--- config.mk ---
export PLATFORM = ihp-sg13g2
export DESIGN_NAME = i2s_audio_receiver
export DESIGN_NICKNAME = d
export VERILOG_FILES = /design/src/rtl/i2s_audio_receiver.sv
export SDC_FILE = /design/constraint.sdc
export NUM_CORES = 1
export LEC_CHECK = 0
export BUFFER_PORTS_ARGS = -buffer_cell sg13g2_buf_4
export CAP_MARGIN = 20
export CORE_MARGIN = 20
export CORE_UTILIZATION = 55
export DETAILED_ROUTE_END_ITERATION = 16
export PLACE_DENSITY = 0.75
export SETUP_SLACK_MARGIN = 0.4
export SYNTH_ARGS = -nofsm -noshare
export SYNTH_HDL_FRONTEND = slang
export SYNTH_SLANG_ARGS = --single-unit
export TNS_END_PERCENT = 30
--- constraint.sdc ---
create_clock -name clk -period 1.8 [get_ports clk]
set_clock_uncertainty 0.05 [all_clocks]
set_input_delay 0.36 -clock clk [delete_from_list [all_inputs] [get_ports clk]]
set_output_delay 0.36 -clock clk [all_outputs]
set_load 0.01 [all_outputs]
--- src/rtl/i2s_audio_receiver.sv ---
`timescale 1ns/1ps
`default_nettype none
// ============================================================================
//  Module   : i2s_audio_receiver
//  Purpose  : I2S deserialiser. Oversamples bclk/lrclk/sdata in the clk
//             domain, verifies slot framing and recovers left/right PCM
//             words. A pcm_l/pcm_r pair is presented with a 1-clk pcm_valid
//             strobe at the end of every verified frame.
//  Revision : 1.0 - initial release
// ============================================================================
module i2s_audio_receiver #(
   parameter int AUDIO_BITS   = 16,
   parameter int SLOT_BITS    = 32,
   parameter int TIMEOUT_CLKS = 1024
) (
   input  logic                  clk,
   input  logic                  reset_n,
   input  logic                  bclk,
   input  logic                  lrclk,
   input  logic                  sdata,
   output logic [AUDIO_BITS-1:0] pcm_l,
   output logic [AUDIO_BITS-1:0] pcm_r,
   output logic                  pcm_valid,
   output logic                  locked,
   output logic                  frame_error
);

   localparam int IDLE_W = $clog2(TIMEOUT_CLKS + 1);
   localparam logic [IDLE_W-1:0] IDLE_MAX  = IDLE_W'(TIMEOUT_CLKS);
   localparam logic [IDLE_W-1:0] IDLE_PRE  = IDLE_W'(TIMEOUT_CLKS - 1);
   localparam logic [5:0]        AUDIO_CNT = 6'(AUDIO_BITS);
   localparam logic [6:0]        SLOT_LEN  = 7'(SLOT_BITS);

   typedef enum logic [1:0] {
      ST_HUNT  = 2'd0,
      ST_LEFT  = 2'd1,
      ST_RIGHT = 2'd2
   } state_t;

   // synchroniser stages
   logic bclk_s1_q, bclk_s2_q, bclk_d_q;
   logic lrclk_s1_q, lrclk_s2_q;
   logic sdata_s1_q, sdata_s2_q;

   // framing / data state
   state_t                 state_q, state_d;
   logic [5:0]             bit_cnt_q, bit_cnt_d;
   logic                   lr_prev_q, lr_prev_d;
   logic [AUDIO_BITS-1:0]  shreg_q, shreg_d;
   logic [AUDIO_BITS-1:0]  hold_l_q, hold_l_d;
   logic [AUDIO_BITS-1:0]  hold_r_q, hold_r_d;
   logic [AUDIO_BITS-1:0]  pcm_l_q, pcm_l_d;
   logic [AUDIO_BITS-1:0]  pcm_r_q, pcm_r_d;
   logic                   pcm_valid_q, pcm_valid_d;
   logic                   locked_q, locked_d;
   logic                   frame_error_q, frame_error_d;
   logic [IDLE_W-1:0]      idle_q, idle_d;

   logic                   rise;
   logic                   boundary;
   logic                   slot_ok;
   logic [5:0]             cnt_inc;

   // Two-flop synchronisers plus one extra bclk stage for edge detection
   always_ff @(posedge clk or negedge reset_n) begin
      if (!reset_n) begin
         bclk_s1_q  <= 1'b0;
         bclk_s2_q  <= 1'b0;
         bclk_d_q   <= 1'b0;
         lrclk_s1_q <= 1'b0;
         lrclk_s2_q <= 1'b0;
         sdata_s1_q <= 1'b0;
         sdata_s2_q <= 1'b0;
      end else begin
         bclk_s1_q  <= bclk;
         bclk_s2_q  <= bclk_s1_q;
         bclk_d_q   <= bclk_s2_q;
         lrclk_s1_q <= lrclk;
         lrclk_s2_q <= lrclk_s1_q;
         sdata_s1_q <= sdata;
         sdata_s2_q <= sdata_s1_q;
      end
   end

   assign rise     = bclk_s2_q & ~bclk_d_q;
   assign boundary = rise & (lrclk_s2_q != lr_prev_q);
   // Length of the slot that a boundary rise closes (the boundary rise itself
   // belongs to the new slot, hence +1 on the last count).
   assign slot_ok  = (({1'b0, bit_cnt_q} + 7'd1) == SLOT_LEN);
   assign cnt_inc  = (bit_cnt_q == 6'd63) ? 6'd63 : bit_cnt_q + 6'd1;

   // Next-state logic: bit counting, shifting, capture, framing FSM, timeout
   always_comb begin
      state_d       = state_q;
      bit_cnt_d     = bit_cnt_q;
      lr_prev_d     = lr_prev_q;
      shreg_d       = shreg_q;
      hold_l_d      = hold_l_q;
      hold_r_d      = hold_r_q;
      pcm_l_d       = pcm_l_q;
      pcm_r_d       = pcm_r_q;
      pcm_valid_d   = 1'b0;
      locked_d      = locked_q;
      frame_error_d = 1'b0;
      idle_d        = idle_q;

      if (rise) begin
         idle_d    = '0;
         lr_prev_d = lrclk_s2_q;
         bit_cnt_d = boundary ? 6'd0 : cnt_inc;

         // Data bits 1..AUDIO_BITS of the slot, MSB first
         if (!boundary && (bit_cnt_d <= AUDIO_CNT)) begin
            shreg_d = {shreg_q[AUDIO_BITS-2:0], sdata_s2_q};
            if (bit_cnt_d == AUDIO_CNT) begin
               if (state_q == ST_LEFT)  hold_l_d = shreg_d;
               if (state_q == ST_RIGHT) hold_r_d = shreg_d;
            end
         end

         case (state_q)
            ST_HUNT: begin
               // Slot length is not checked here: the stream may be joined
               // mid-slot, so only a clean edge to left is trusted.
               if (boundary && !lrclk_s2_q) state_d = ST_LEFT;
            end
            ST_LEFT: begin
               if (boundary) begin
                  if (slot_ok) begin
                     state_d = ST_RIGHT;
                  end else begin
                     state_d       = ST_HUNT;
                     locked_d      = 1'b0;
                     frame_error_d = 1'b1;
                  end
               end
            end
            ST_RIGHT: begin
               if (boundary) begin
                  if (slot_ok) begin
                     state_d     = ST_LEFT;
                     locked_d    = 1'b1;
                     pcm_l_d     = hold_l_q;
                     pcm_r_d     = hold_r_q;
                     pcm_valid_d = 1'b1;
                  end else begin
                     state_d       = ST_HUNT;
                     locked_d      = 1'b0;
                     frame_error_d = 1'b1;
                  end
               end
            end
            default: state_d = ST_HUNT;
         endcase
      end else if (idle_q != IDLE_MAX) begin
         idle_d = idle_q + 1'b1;
         // Fires once on the cycle the counter reaches its limit, then holds
         if (idle_q == IDLE_PRE) begin
            state_d       = ST_HUNT;
            locked_d      = 1'b0;
            frame_error_d = 1'b1;
         end
      end
   end

   // State and output registers
   always_ff @(posedge clk or negedge reset_n) begin
      if (!reset_n) begin
         state_q       <= ST_HUNT;
         bit_cnt_q     <= '0;
         lr_prev_q     <= 1'b0;
         shreg_q       <= '0;
         hold_l_q      <= '0;
         hold_r_q      <= '0;
         pcm_l_q       <= '0;
         pcm_r_q       <= '0;
         pcm_valid_q   <= 1'b0;
         locked_q      <= 1'b0;
         frame_error_q <= 1'b0;
         idle_q        <= '0;
      end else begin
         state_q       <= state_d;
         bit_cnt_q     <= bit_cnt_d;
         lr_prev_q     <= lr_prev_d;
         shreg_q       <= shreg_d;
         hold_l_q      <= hold_l_d;
         hold_r_q      <= hold_r_d;
         pcm_l_q       <= pcm_l_d;
         pcm_r_q       <= pcm_r_d;
         pcm_valid_q   <= pcm_valid_d;
         locked_q      <= locked_d;
         frame_error_q <= frame_error_d;
         idle_q        <= idle_d;
      end
   end

   assign pcm_l       = pcm_l_q;
   assign pcm_r       = pcm_r_q;
   assign pcm_valid   = pcm_valid_q;
   assign locked      = locked_q;
   assign frame_error = frame_error_q;

endmodule
`default_nettype wire
--- ihp-sg13g2_excerpts/config.mk ---
# Some lines of ihp-sg13g2/config.mk
# A value set with ?= is a default, which the design's own settings replace.
export DONT_USE_CELLS += \
sg13g2_lgcp_1 \
sg13g2_sighold \
sg13g2_slgcp_1 \
sg13g2_dfrbp_2
export IO_PLACER_V ?= Metal2
export IO_PLACER_H ?= Metal3
export CORE_MARGIN ?= 17.5
export PLACE_DENSITY ?= 0.65
export MIN_ROUTING_LAYER    ?= Metal2
export MAX_ROUTING_LAYER    ?= Metal5
--- ihp-sg13g2_excerpts/tech.lef ---
# Some lines of ihp-sg13g2/lef/sg13g2_tech.lef
LAYER Metal2
  TYPE ROUTING ;
  DIRECTION VERTICAL ;
  PITCH 0.48 ;
  WIDTH 0.20 ;
END Metal2
LAYER Metal3
  TYPE ROUTING ;
  DIRECTION HORIZONTAL ;
  PITCH 0.42 ;
  WIDTH 0.20 ;
END Metal3
LAYER Metal4
  TYPE ROUTING ;
  DIRECTION VERTICAL ;
  PITCH 0.48 ;
  WIDTH 0.20 ;
END Metal4
LAYER Metal5
  TYPE ROUTING ;
  DIRECTION HORIZONTAL ;
  PITCH 0.42 ;
  WIDTH 0.20 ;
END Metal5
# Some lines of ihp-sg13g2/lef/sg13g2_stdcell.lef
SITE CoreSite
  CLASS CORE ;
  SIZE 0.48 BY 3.78 ;
END CoreSite
--- ihp-sg13g2_excerpts/setRC.tcl ---
# Some lines of ihp-sg13g2/setRC.tcl
# Resistance in kohm and capacitance in pF, per um of wire. Final timing uses extracted values instead.
set_layer_rc -layer Metal2 -resistance 2.53519E-03 -capacitance 1.69121E-04
set_layer_rc -layer Metal3 -resistance 1.54329E-03 -capacitance 1.82832E-04
set_layer_rc -layer Metal4 -resistance 6.31424E-04 -capacitance 1.66454E-04
set_layer_rc -layer Metal5 -resistance 6.84051E-04 -capacitance 8.57431E-05
set_wire_rc -signal -resistance 2.07259E-03 -capacitance 1.73072E-04
set_wire_rc -clock -resistance 2.48603E-03 -capacitance 1.44812E-04
--- ihp-sg13g2_excerpts/cells.lib ---
/* An excerpt, not the whole library; the values are those that the flow read. It holds, for a
   selection of cell families, the type with the most total area after synthesis. It also covers
   part of the worst setup path after layout. Delay tables are given for some arcs of that path. The
   other tables are samples, cut to their first index points. Other cells, attributes and tables are
   omitted. */
/* ihp-sg13g2/lib/sg13g2_stdcell_typ_1p20V_25C.lib */
library (sg13g2_stdcell_typ_1p20V_25C) {
  delay_model : table_lookup;
  capacitive_load_unit (1,pf);
  leakage_power_unit : "1pW";
  time_unit : "1ns";
  voltage_unit : "1V";
  nom_temperature : 25;
  nom_voltage : 1.2;
  operating_conditions (sg13g2_stdcell_typ_1p20V_25C) {
    process : 1;
    temperature : 25;
    voltage : 1.2;
  }
  power_lut_template (POWER_7x7ds1) {
    variable_1 : input_transition_time;
    variable_2 : total_output_net_capacitance;
  }
  lu_table_template (TIMING_DELAY_7x7ds1) {
    variable_1 : input_net_transition;
    variable_2 : total_output_net_capacitance;
  }
  power_lut_template (passive_POWER_7x1ds1) {
    variable_1 : input_transition_time;
  }
  cell (sg13g2_dfrbpq_1) {
    area : 48.9888;
    cell_leakage_power : 510.516;
    pin (Q) {
      direction : "output";
      function : "IQ";
      max_capacitance : 0.3;
    }
    pin (CLK) {
      direction : "input";
      capacitance : 0.00276968;
      rise_capacitance : 0.00296935;
      fall_capacitance : 0.00253673;
      internal_power () {
        rise_power (passive_POWER_7x1ds1) {
          index_1 ("0.0186, 0.0966");
          values ( \
            "0.0110468, 0.0106605" \
          );
        }
      }
    }
    pin (D) {
      direction : "input";
      capacitance : 0.00141962;
      rise_capacitance : 0.00140953;
      fall_capacitance : 0.00142972;
    }
    pin (RESET_B) {
      direction : "input";
      capacitance : 0.00508666;
      rise_capacitance : 0.00509659;
      fall_capacitance : 0.00507838;
    }
    ff (IQ,IQN) {
      clear : "RESET_B'";
      clocked_on : "CLK";
      next_state : "D";
    }
  }
  cell (sg13g2_mux2_1) {
    area : 18.144;
    cell_leakage_power : 246.339;
    pin (X) {
      direction : "output";
      function : "(!S*A0)+(S*A1)";
      max_capacitance : 0.3;
      internal_power () {
        related_pin : "S";
        rise_power (POWER_7x7ds1) {
          index_1 ("0.0186, 0.0966, 0.174");
          index_2 ("0.001, 0.0234");
          values ( \
            "0.00907677, 0.00945737", \
            "0.00898543, 0.00934673", \
            "0.00895423, 0.00924473" \
          );
        }
      }
    }
    pin (A0) {
      direction : "input";
      capacitance : 0.00278055;
      rise_capacitance : 0.00282301;
      fall_capacitance : 0.00273808;
    }
    pin (A1) {
      direction : "input";
      capacitance : 0.00288461;
      rise_capacitance : 0.0029269;
      fall_capacitance : 0.00284232;
    }
    pin (S) {
      direction : "input";
      capacitance : 0.00505031;
      rise_capacitance : 0.00509659;
      fall_capacitance : 0.00500403;
    }
  }
  cell (sg13g2_nand3_1) {
    area : 9.072;
    cell_leakage_power : 87.1848;
    pin (Y) {
      direction : "output";
      function : "!(A*B*C)";
      max_capacitance : 0.3;
    }
    pin (A) {
      direction : "input";
      capacitance : 0.00287977;
      rise_capacitance : 0.00291574;
      fall_capacitance : 0.0028438;
    }
    pin (B) {
      direction : "input";
      capacitance : 0.00300949;
      rise_capacitance : 0.00311491;
      fall_capacitance : 0.00290407;
    }
    pin (C) {
      direction : "input";
      capacitance : 0.00297917;
      rise_capacitance : 0.00310025;
      fall_capacitance : 0.00285809;
    }
  }
  cell (sg13g2_nor2_1) {
    area : 7.2576;
    cell_leakage_power : 82.9235;
    pin (Y) {
      direction : "output";
      function : "!(A+B)";
      max_capacitance : 0.3;
    }
    pin (A) {
      direction : "input";
      capacitance : 0.00304068;
      rise_capacitance : 0.00301218;
      fall_capacitance : 0.00306918;
    }
    pin (B) {
      direction : "input";
      capacitance : 0.00291906;
      rise_capacitance : 0.00299277;
      fall_capacitance : 0.00284534;
    }
  }
  cell (sg13g2_nor2_2) {
    area : 10.8864;
    pin (Y) {
      direction : "output";
      function : "!(A+B)";
      max_capacitance : 0.3;
      timing () {
        related_pin : "A";
        timing_sense : negative_unate;
        timing_type : combinational;
        cell_rise (TIMING_DELAY_7x7ds1) {
          index_1 ("0.0186, 0.0966, 0.174, 0.3294, 0.6408, 1.263, 2.5074");
          index_2 ("0.001, 0.0234, 0.039, 0.0648, 0.108, 0.18, 0.3");
          values ( \
            "0.0393946, 0.106203, 0.15156, 0.226241, 0.351065, 0.55913, 0.905332", \
            "0.0627281, 0.136898, 0.183051, 0.258155, 0.383367, 0.591488, 0.938075", \
            "0.0745904, 0.16073, 0.209575, 0.286174, 0.411712, 0.620061, 0.966714", \
            "0.0886413, 0.198483, 0.254663, 0.338018, 0.468399, 0.678387, 1.02547", \
            "0.103554, 0.253653, 0.325128, 0.424193, 0.570256, 0.792368, 1.14477", \
            "0.12346, 0.326083, 0.422011, 0.551189, 0.728166, 0.984079, 1.36435", \
            "0.151259, 0.4223, 0.551574, 0.725507, 0.961217, 1.27751, 1.72753" \
          );
        }
      }
    }
    pin (A) {
      direction : "input";
      capacitance : 0.00580332;
      rise_capacitance : 0.0057576;
      fall_capacitance : 0.00584904;
    }
    pin (B) {
      direction : "input";
      capacitance : 0.00560432;
      rise_capacitance : 0.00575112;
      fall_capacitance : 0.00545751;
    }
  }
  cell (sg13g2_or4_1) {
    area : 14.5152;
    pin (X) {
      direction : "output";
      function : "(A+B+C+D)";
      max_capacitance : 0.3;
      timing () {
        related_pin : "B";
        timing_sense : positive_unate;
        timing_type : combinational;
        cell_fall (TIMING_DELAY_7x7ds1) {
          index_1 ("0.0186, 0.0966, 0.174, 0.3294, 0.6408, 1.263, 2.5074");
          index_2 ("0.001, 0.0234, 0.039, 0.0648, 0.108, 0.18, 0.3");
          values ( \
            "0.181325, 0.268258, 0.309495, 0.371542, 0.469797, 0.630878, 0.897487", \
            "0.207851, 0.294941, 0.336359, 0.39829, 0.496781, 0.65741, 0.924235", \
            "0.227657, 0.315357, 0.35701, 0.419156, 0.517663, 0.678368, 0.945088", \
            "0.258387, 0.349032, 0.391333, 0.45422, 0.553224, 0.714335, 0.981001", \
            "0.302247, 0.398725, 0.442148, 0.507058, 0.606433, 0.768389, 1.03559", \
            "0.357029, 0.466293, 0.512459, 0.57855, 0.680087, 0.842298, 1.10993", \
            "0.432133, 0.563084, 0.615348, 0.686853, 0.790873, 0.955316, 1.22272" \
          );
        }
      }
    }
    pin (A) {
      direction : "input";
      capacitance : 0.00258785;
      rise_capacitance : 0.00260102;
      fall_capacitance : 0.00257468;
    }
    pin (B) {
      direction : "input";
      capacitance : 0.00249715;
      rise_capacitance : 0.00253225;
      fall_capacitance : 0.00246206;
    }
    pin (C) {
      direction : "input";
      capacitance : 0.00246439;
      rise_capacitance : 0.00251537;
      fall_capacitance : 0.00241342;
    }
    pin (D) {
      direction : "input";
      capacitance : 0.00238229;
      rise_capacitance : 0.00248657;
      fall_capacitance : 0.00227801;
    }
  }
  cell (sg13g2_xnor2_1) {
    area : 14.5152;
    cell_leakage_power : 194.767;
    pin (Y) {
      direction : "output";
      function : "!(A^B)";
      max_capacitance : 0.3;
    }
    pin (A) {
      direction : "input";
      capacitance : 0.00562179;
      rise_capacitance : 0.00565498;
      fall_capacitance : 0.0055886;
    }
    pin (B) {
      direction : "input";
      capacitance : 0.00508831;
      rise_capacitance : 0.00510961;
      fall_capacitance : 0.00506701;
    }
  }
}
* The excerpt's cells in the synthesized netlist *
cells by type
  cell              count  area of all instances (um^2)
  dfrbpq_1          109    5,339.8
  mux2_1            68     1,233.8
  nor2_1            17     123.4
  nand3_1           11     99.8
  xnor2_1           6      87.1
  or4_1             3      43.5
  nor2_2            2      21.8
  other types (23)  93     1,048.6
  total             309    7,997.8

* Worst setup path after layout, arc by arc *
With extracted wires. A load is pins plus wire; the timer also models wire resistance, so a delay can differ from the table's value at that load.

launch
  kind = reg2reg
  clock arrival at the launching flip-flop = 0.3351 ns

arc by arc
  cell      pins      edges         input wire delay (ns)  input transition (ns)  output load (pF)  cell delay (ns)  output arrival (ns)
  dfrbpq_1  CLK -> Q  rise -> fall  0.0000                 0.0356                 0.0216            0.2128           0.5479
  xor2_1    A -> X    fall -> fall  0.0002                 0.0738                 0.0090            0.1304           0.6784
  buf_8     A -> X    fall -> fall  0.0000                 0.0800                 0.0330            0.1036           0.7820
  or4_1     B -> X    fall -> fall  0.0006                 0.0290                 0.0136            0.2337           1.0163
  nor2_2    A -> Y    fall -> rise  0.0001                 0.0761                 0.0194            0.1157           1.1321
  buf_2     A -> X    rise -> rise  0.0004                 0.1063                 0.0511            0.1735           1.3060
  mux2_2    S -> X    rise -> fall  0.0004                 0.1110                 0.0018            0.1986           1.5051

at the end point
  arrival time = 1.5051 ns
  data required time = 1.9701 ns
  slack = 0.4650 ns

==> summary.md <==
| Metric | Value |
|---|---|
| Crit Path Max Fanout | `8` |
| Worst EP required | `1970 ps` |
| Crit-path max cell delay | `230 ps` |
| Core area | `0.0141 sq mm` |
| Worst hold slack | `58.9 ps` |
| Logic pwr share | `4.7%` |
| Vias per cell | `6.25` |
| Total track usage | `6.08%` |
| Pin count of the biggest net entering global routing | `17` |
| Tap cells | `0` |
| Number of port buffers | `39` |
| FF+latch count, synth | `109` |
| DR WL/cell | `27.6 um` |
| # rows | `31` |
| P per Cell Area | `546 mW/mm^2` |
| Top cell type by total area after synthesis | `dfrbpq_1` |
| CP startpoint kind | `flop` |
| Die height | `161 um` |
| Worst-skew pair later-pin latency | `340 ps` |
| Clock buffer depth | `2` |
| Setup TNS | `0 ps` |
| TritonCTS Sinks | `109` |
| Vias in the first global route | `2,736` |
| Leakage power | `372 nW` |
| Net Sw Frac | `15.0%` |
| Ys Warns | `1` |
| Worst slew margin | `87.9%` |
| WL Metal4 | `136 um` |
| Drt pass-1 iters | `4` |
| Sequential Power Share | `71.6%` |
| TritonCTS clock tree | `built` |
| Initial antenna violation count | `0` |
| Detailed-route via count | `2,564` |
| Mean Syn Cell Area | `25.9 sq um` |
| Crit path max-delay family | `simple AND/OR/NAND/NOR gates` |
| Final net count | `414` |
| Grt ovf | `0` |
| Failing checks | `fanout limit` |
| Metal2 wire length | `6.52 mm` |
| Antenna viol nets, final | `0` |
| DRT iter0 DRCs | `151` |
| Synthesized cell area | `0.00800 sq mm` |
| Period utilisation layout | `74.2%` |
| Count of different cell masters after synthesis | `30` |
| Die W | `161 um` |
| Yosys top cell area share | `66.8%` |
| H-tree Lvls | `4` |
| Cts hold-fix bufs | `0` |
| IO Count | `40` |
| Placer Congestion | `0.481` |
| Wirelength, routed | `11.3 mm` |
| CTS Buf Count | `17` |
| FMAX | `749 MHz` |
| Worst path cell trace | `xor2_1 > buf_8 > or4_1 > nor2_2 > buf_2 > mux2_2` |
| Most frequent cells after synthesis | `dfrbpq_1, mux2_1, nor2_1, mux2_2, nand3_1` |
| Post-route cell area | `0.00929 sq mm` |
| CP max-delay cell | `or4_1` |
| Fin. max-slew vios | `0` |
| Min Tclk post-route | `1340 ps` |
| Max-Cap Viols | `0` |
| Clk pwr share | `23.7%` |
| Post-synthesis sequential area ratio | `66.8%` |
| Antenna Cells | `0` |
| Leading post-synthesis cells by cell area | `dfrbpq_1, mux2_1, mux2_2` |
| Metal3 wire len | `4.65 mm` |
| P&R area growth vs syn | `16.2%` |
| Outcome | `finished with violations` |
| Die area | `0.0258 sq mm` |
| Initial Util | `56.9%` |
| Max-fanout violation count | `1` |
| Final hold vios | `0` |
| Power, Total | `5.07 mW` |
| Placed inst area | `0.00872 sq mm` |
| Sw power | `0.763 mW` |
| RSZ-0062 raised after global routing | `true` |
| Synthesized Nets | `314` |
| Post-DP HPWL | `8.31 mm` |
| # setup viols final | `0` |
| Predominant post-synthesis flop cell | `dfrbpq_1` |
| Drc violations | `0` |
| CP arrival | `1510 ps` |
| Hold WC Path Type | `primary input to flop` |
| CTS root buffer | `buf_4` |
| Maximum vdd drop | `0.00699 V` |
| Clock transition at the registers of the reported paths | `40 ps` |
| Worst Max-Slew Pin Slew | `302 ps` |
| Most frequent cell after synthesis | `dfrbpq_1` |
| Crit path buf inv count | `2` |
| Critical Path End Type | `flop` |
| Internal power | `4.31 mW` |
| Global-route wire length before repair | `18.0 mm` |
| CP Class | `flop to flop` |
| Share of cells above drive strength 1 | `21.5%` |
| Synth Instances | `309` |
[cell type report]
class                           count  area, sq um
Timing Repair Buffer               93         1020
Sequential cell                   109         5340
Clock buffer                       17          392
Clock inverter                      3         16.3
Fill cell                         593         4770
Inverter                            7         38.1
Multi-Input combinational cell    181         2480
[cells in the final DEF, fill, tap and decap left out, types with 7 or more instances in the layout]
cell,count
mux2_2,12
nand3_1,11
buf_1,41
a21oi_1,8
nor2_1,16
buf_2,9
o21ai_1,9
inv_1,10
buf_4,42
mux2_1,68
nand2_1,7
buf_8,18
dfrbpq_1,107
[per-layer routing]
layer   vias to the layer above  GRT usage [%]  share of wire [%]
Metal5                        -              0              0.088
Metal4                        2              0                1.2
Metal3                       32           9.11                 41
Metal2                     1146           16.1                 58
Metal1                     1384              -                  -
[cell families after synthesis]
group | share of synthesized area, %
AO/OA/AOI/OAI | 2.36
XOR/XNOR | 2.18
buffers and inverters | 2.27
flip-flops | 66.8
multiplexers | 18.4
AND/OR/NAND/NOR | 8.01
[state kept, by name, summed over array words and instances (netlist names), 2 cells and up]
name / flops
idle_q: 11
state_q: 2
pcm_l: 16
shreg_q: 15
bit_cnt_q: 6
hold_l_q: 16
hold_r_q: 16
pcm_r: 16
[power by group through the flow]
stage	sequential, mW	combinational, mW	clock, mW
3_5_place_dp	3.66	0.227	0
2_1_floorplan	3.62	0.158	0
3_3_place_gp	3.65	0.222	0
4_1_cts	3.63	0.231	1.23
5_1_grt	3.64	0.262	1.31
6_report	3.63	0.239	1.20
[timing repair]
action	in CTS	in global routing
endpoints found under the hold margin	0	0
setup buffers	4	10
resized for setup	8	8
setup endpoints to repair	48	63
pin swaps	3	3
[metrics by stage]
step,setup WS (ps),util [%],cells
after floorplan,466,-,309
after global placement,335,62.0,376
after detailed placement,281,62.0,376
after CTS,341,65.2,400
after global routing,372,66.1,410
final,465,66.1,410
[final timing paths]
check                            from           to  slack (ps)  cells after the start
max                        lrclk_s2_q  hold_l_q[7]         460                      6
min in group asynchronous     reset_n    idle_q[9]         160                      1
min reg2reg                sdata_s1_q   sdata_s2_q         140                      0
min                             sdata   sdata_s1_q          60                      1
max reg2reg                lrclk_s2_q  hold_l_q[7]         460                      6
max in group asynchronous     reset_n  hold_l_q[6]        1030                      3
[worst reg2reg max path, stage delays in order (launching register included)]
cell      delay (ps)
dfrbpq_1         210
xor2_1           130
buf_8            100
or4_1            230
nor2_2           120
buf_2            170
mux2_2           200
Note: power is estimated with default switching activity, not from simulation.
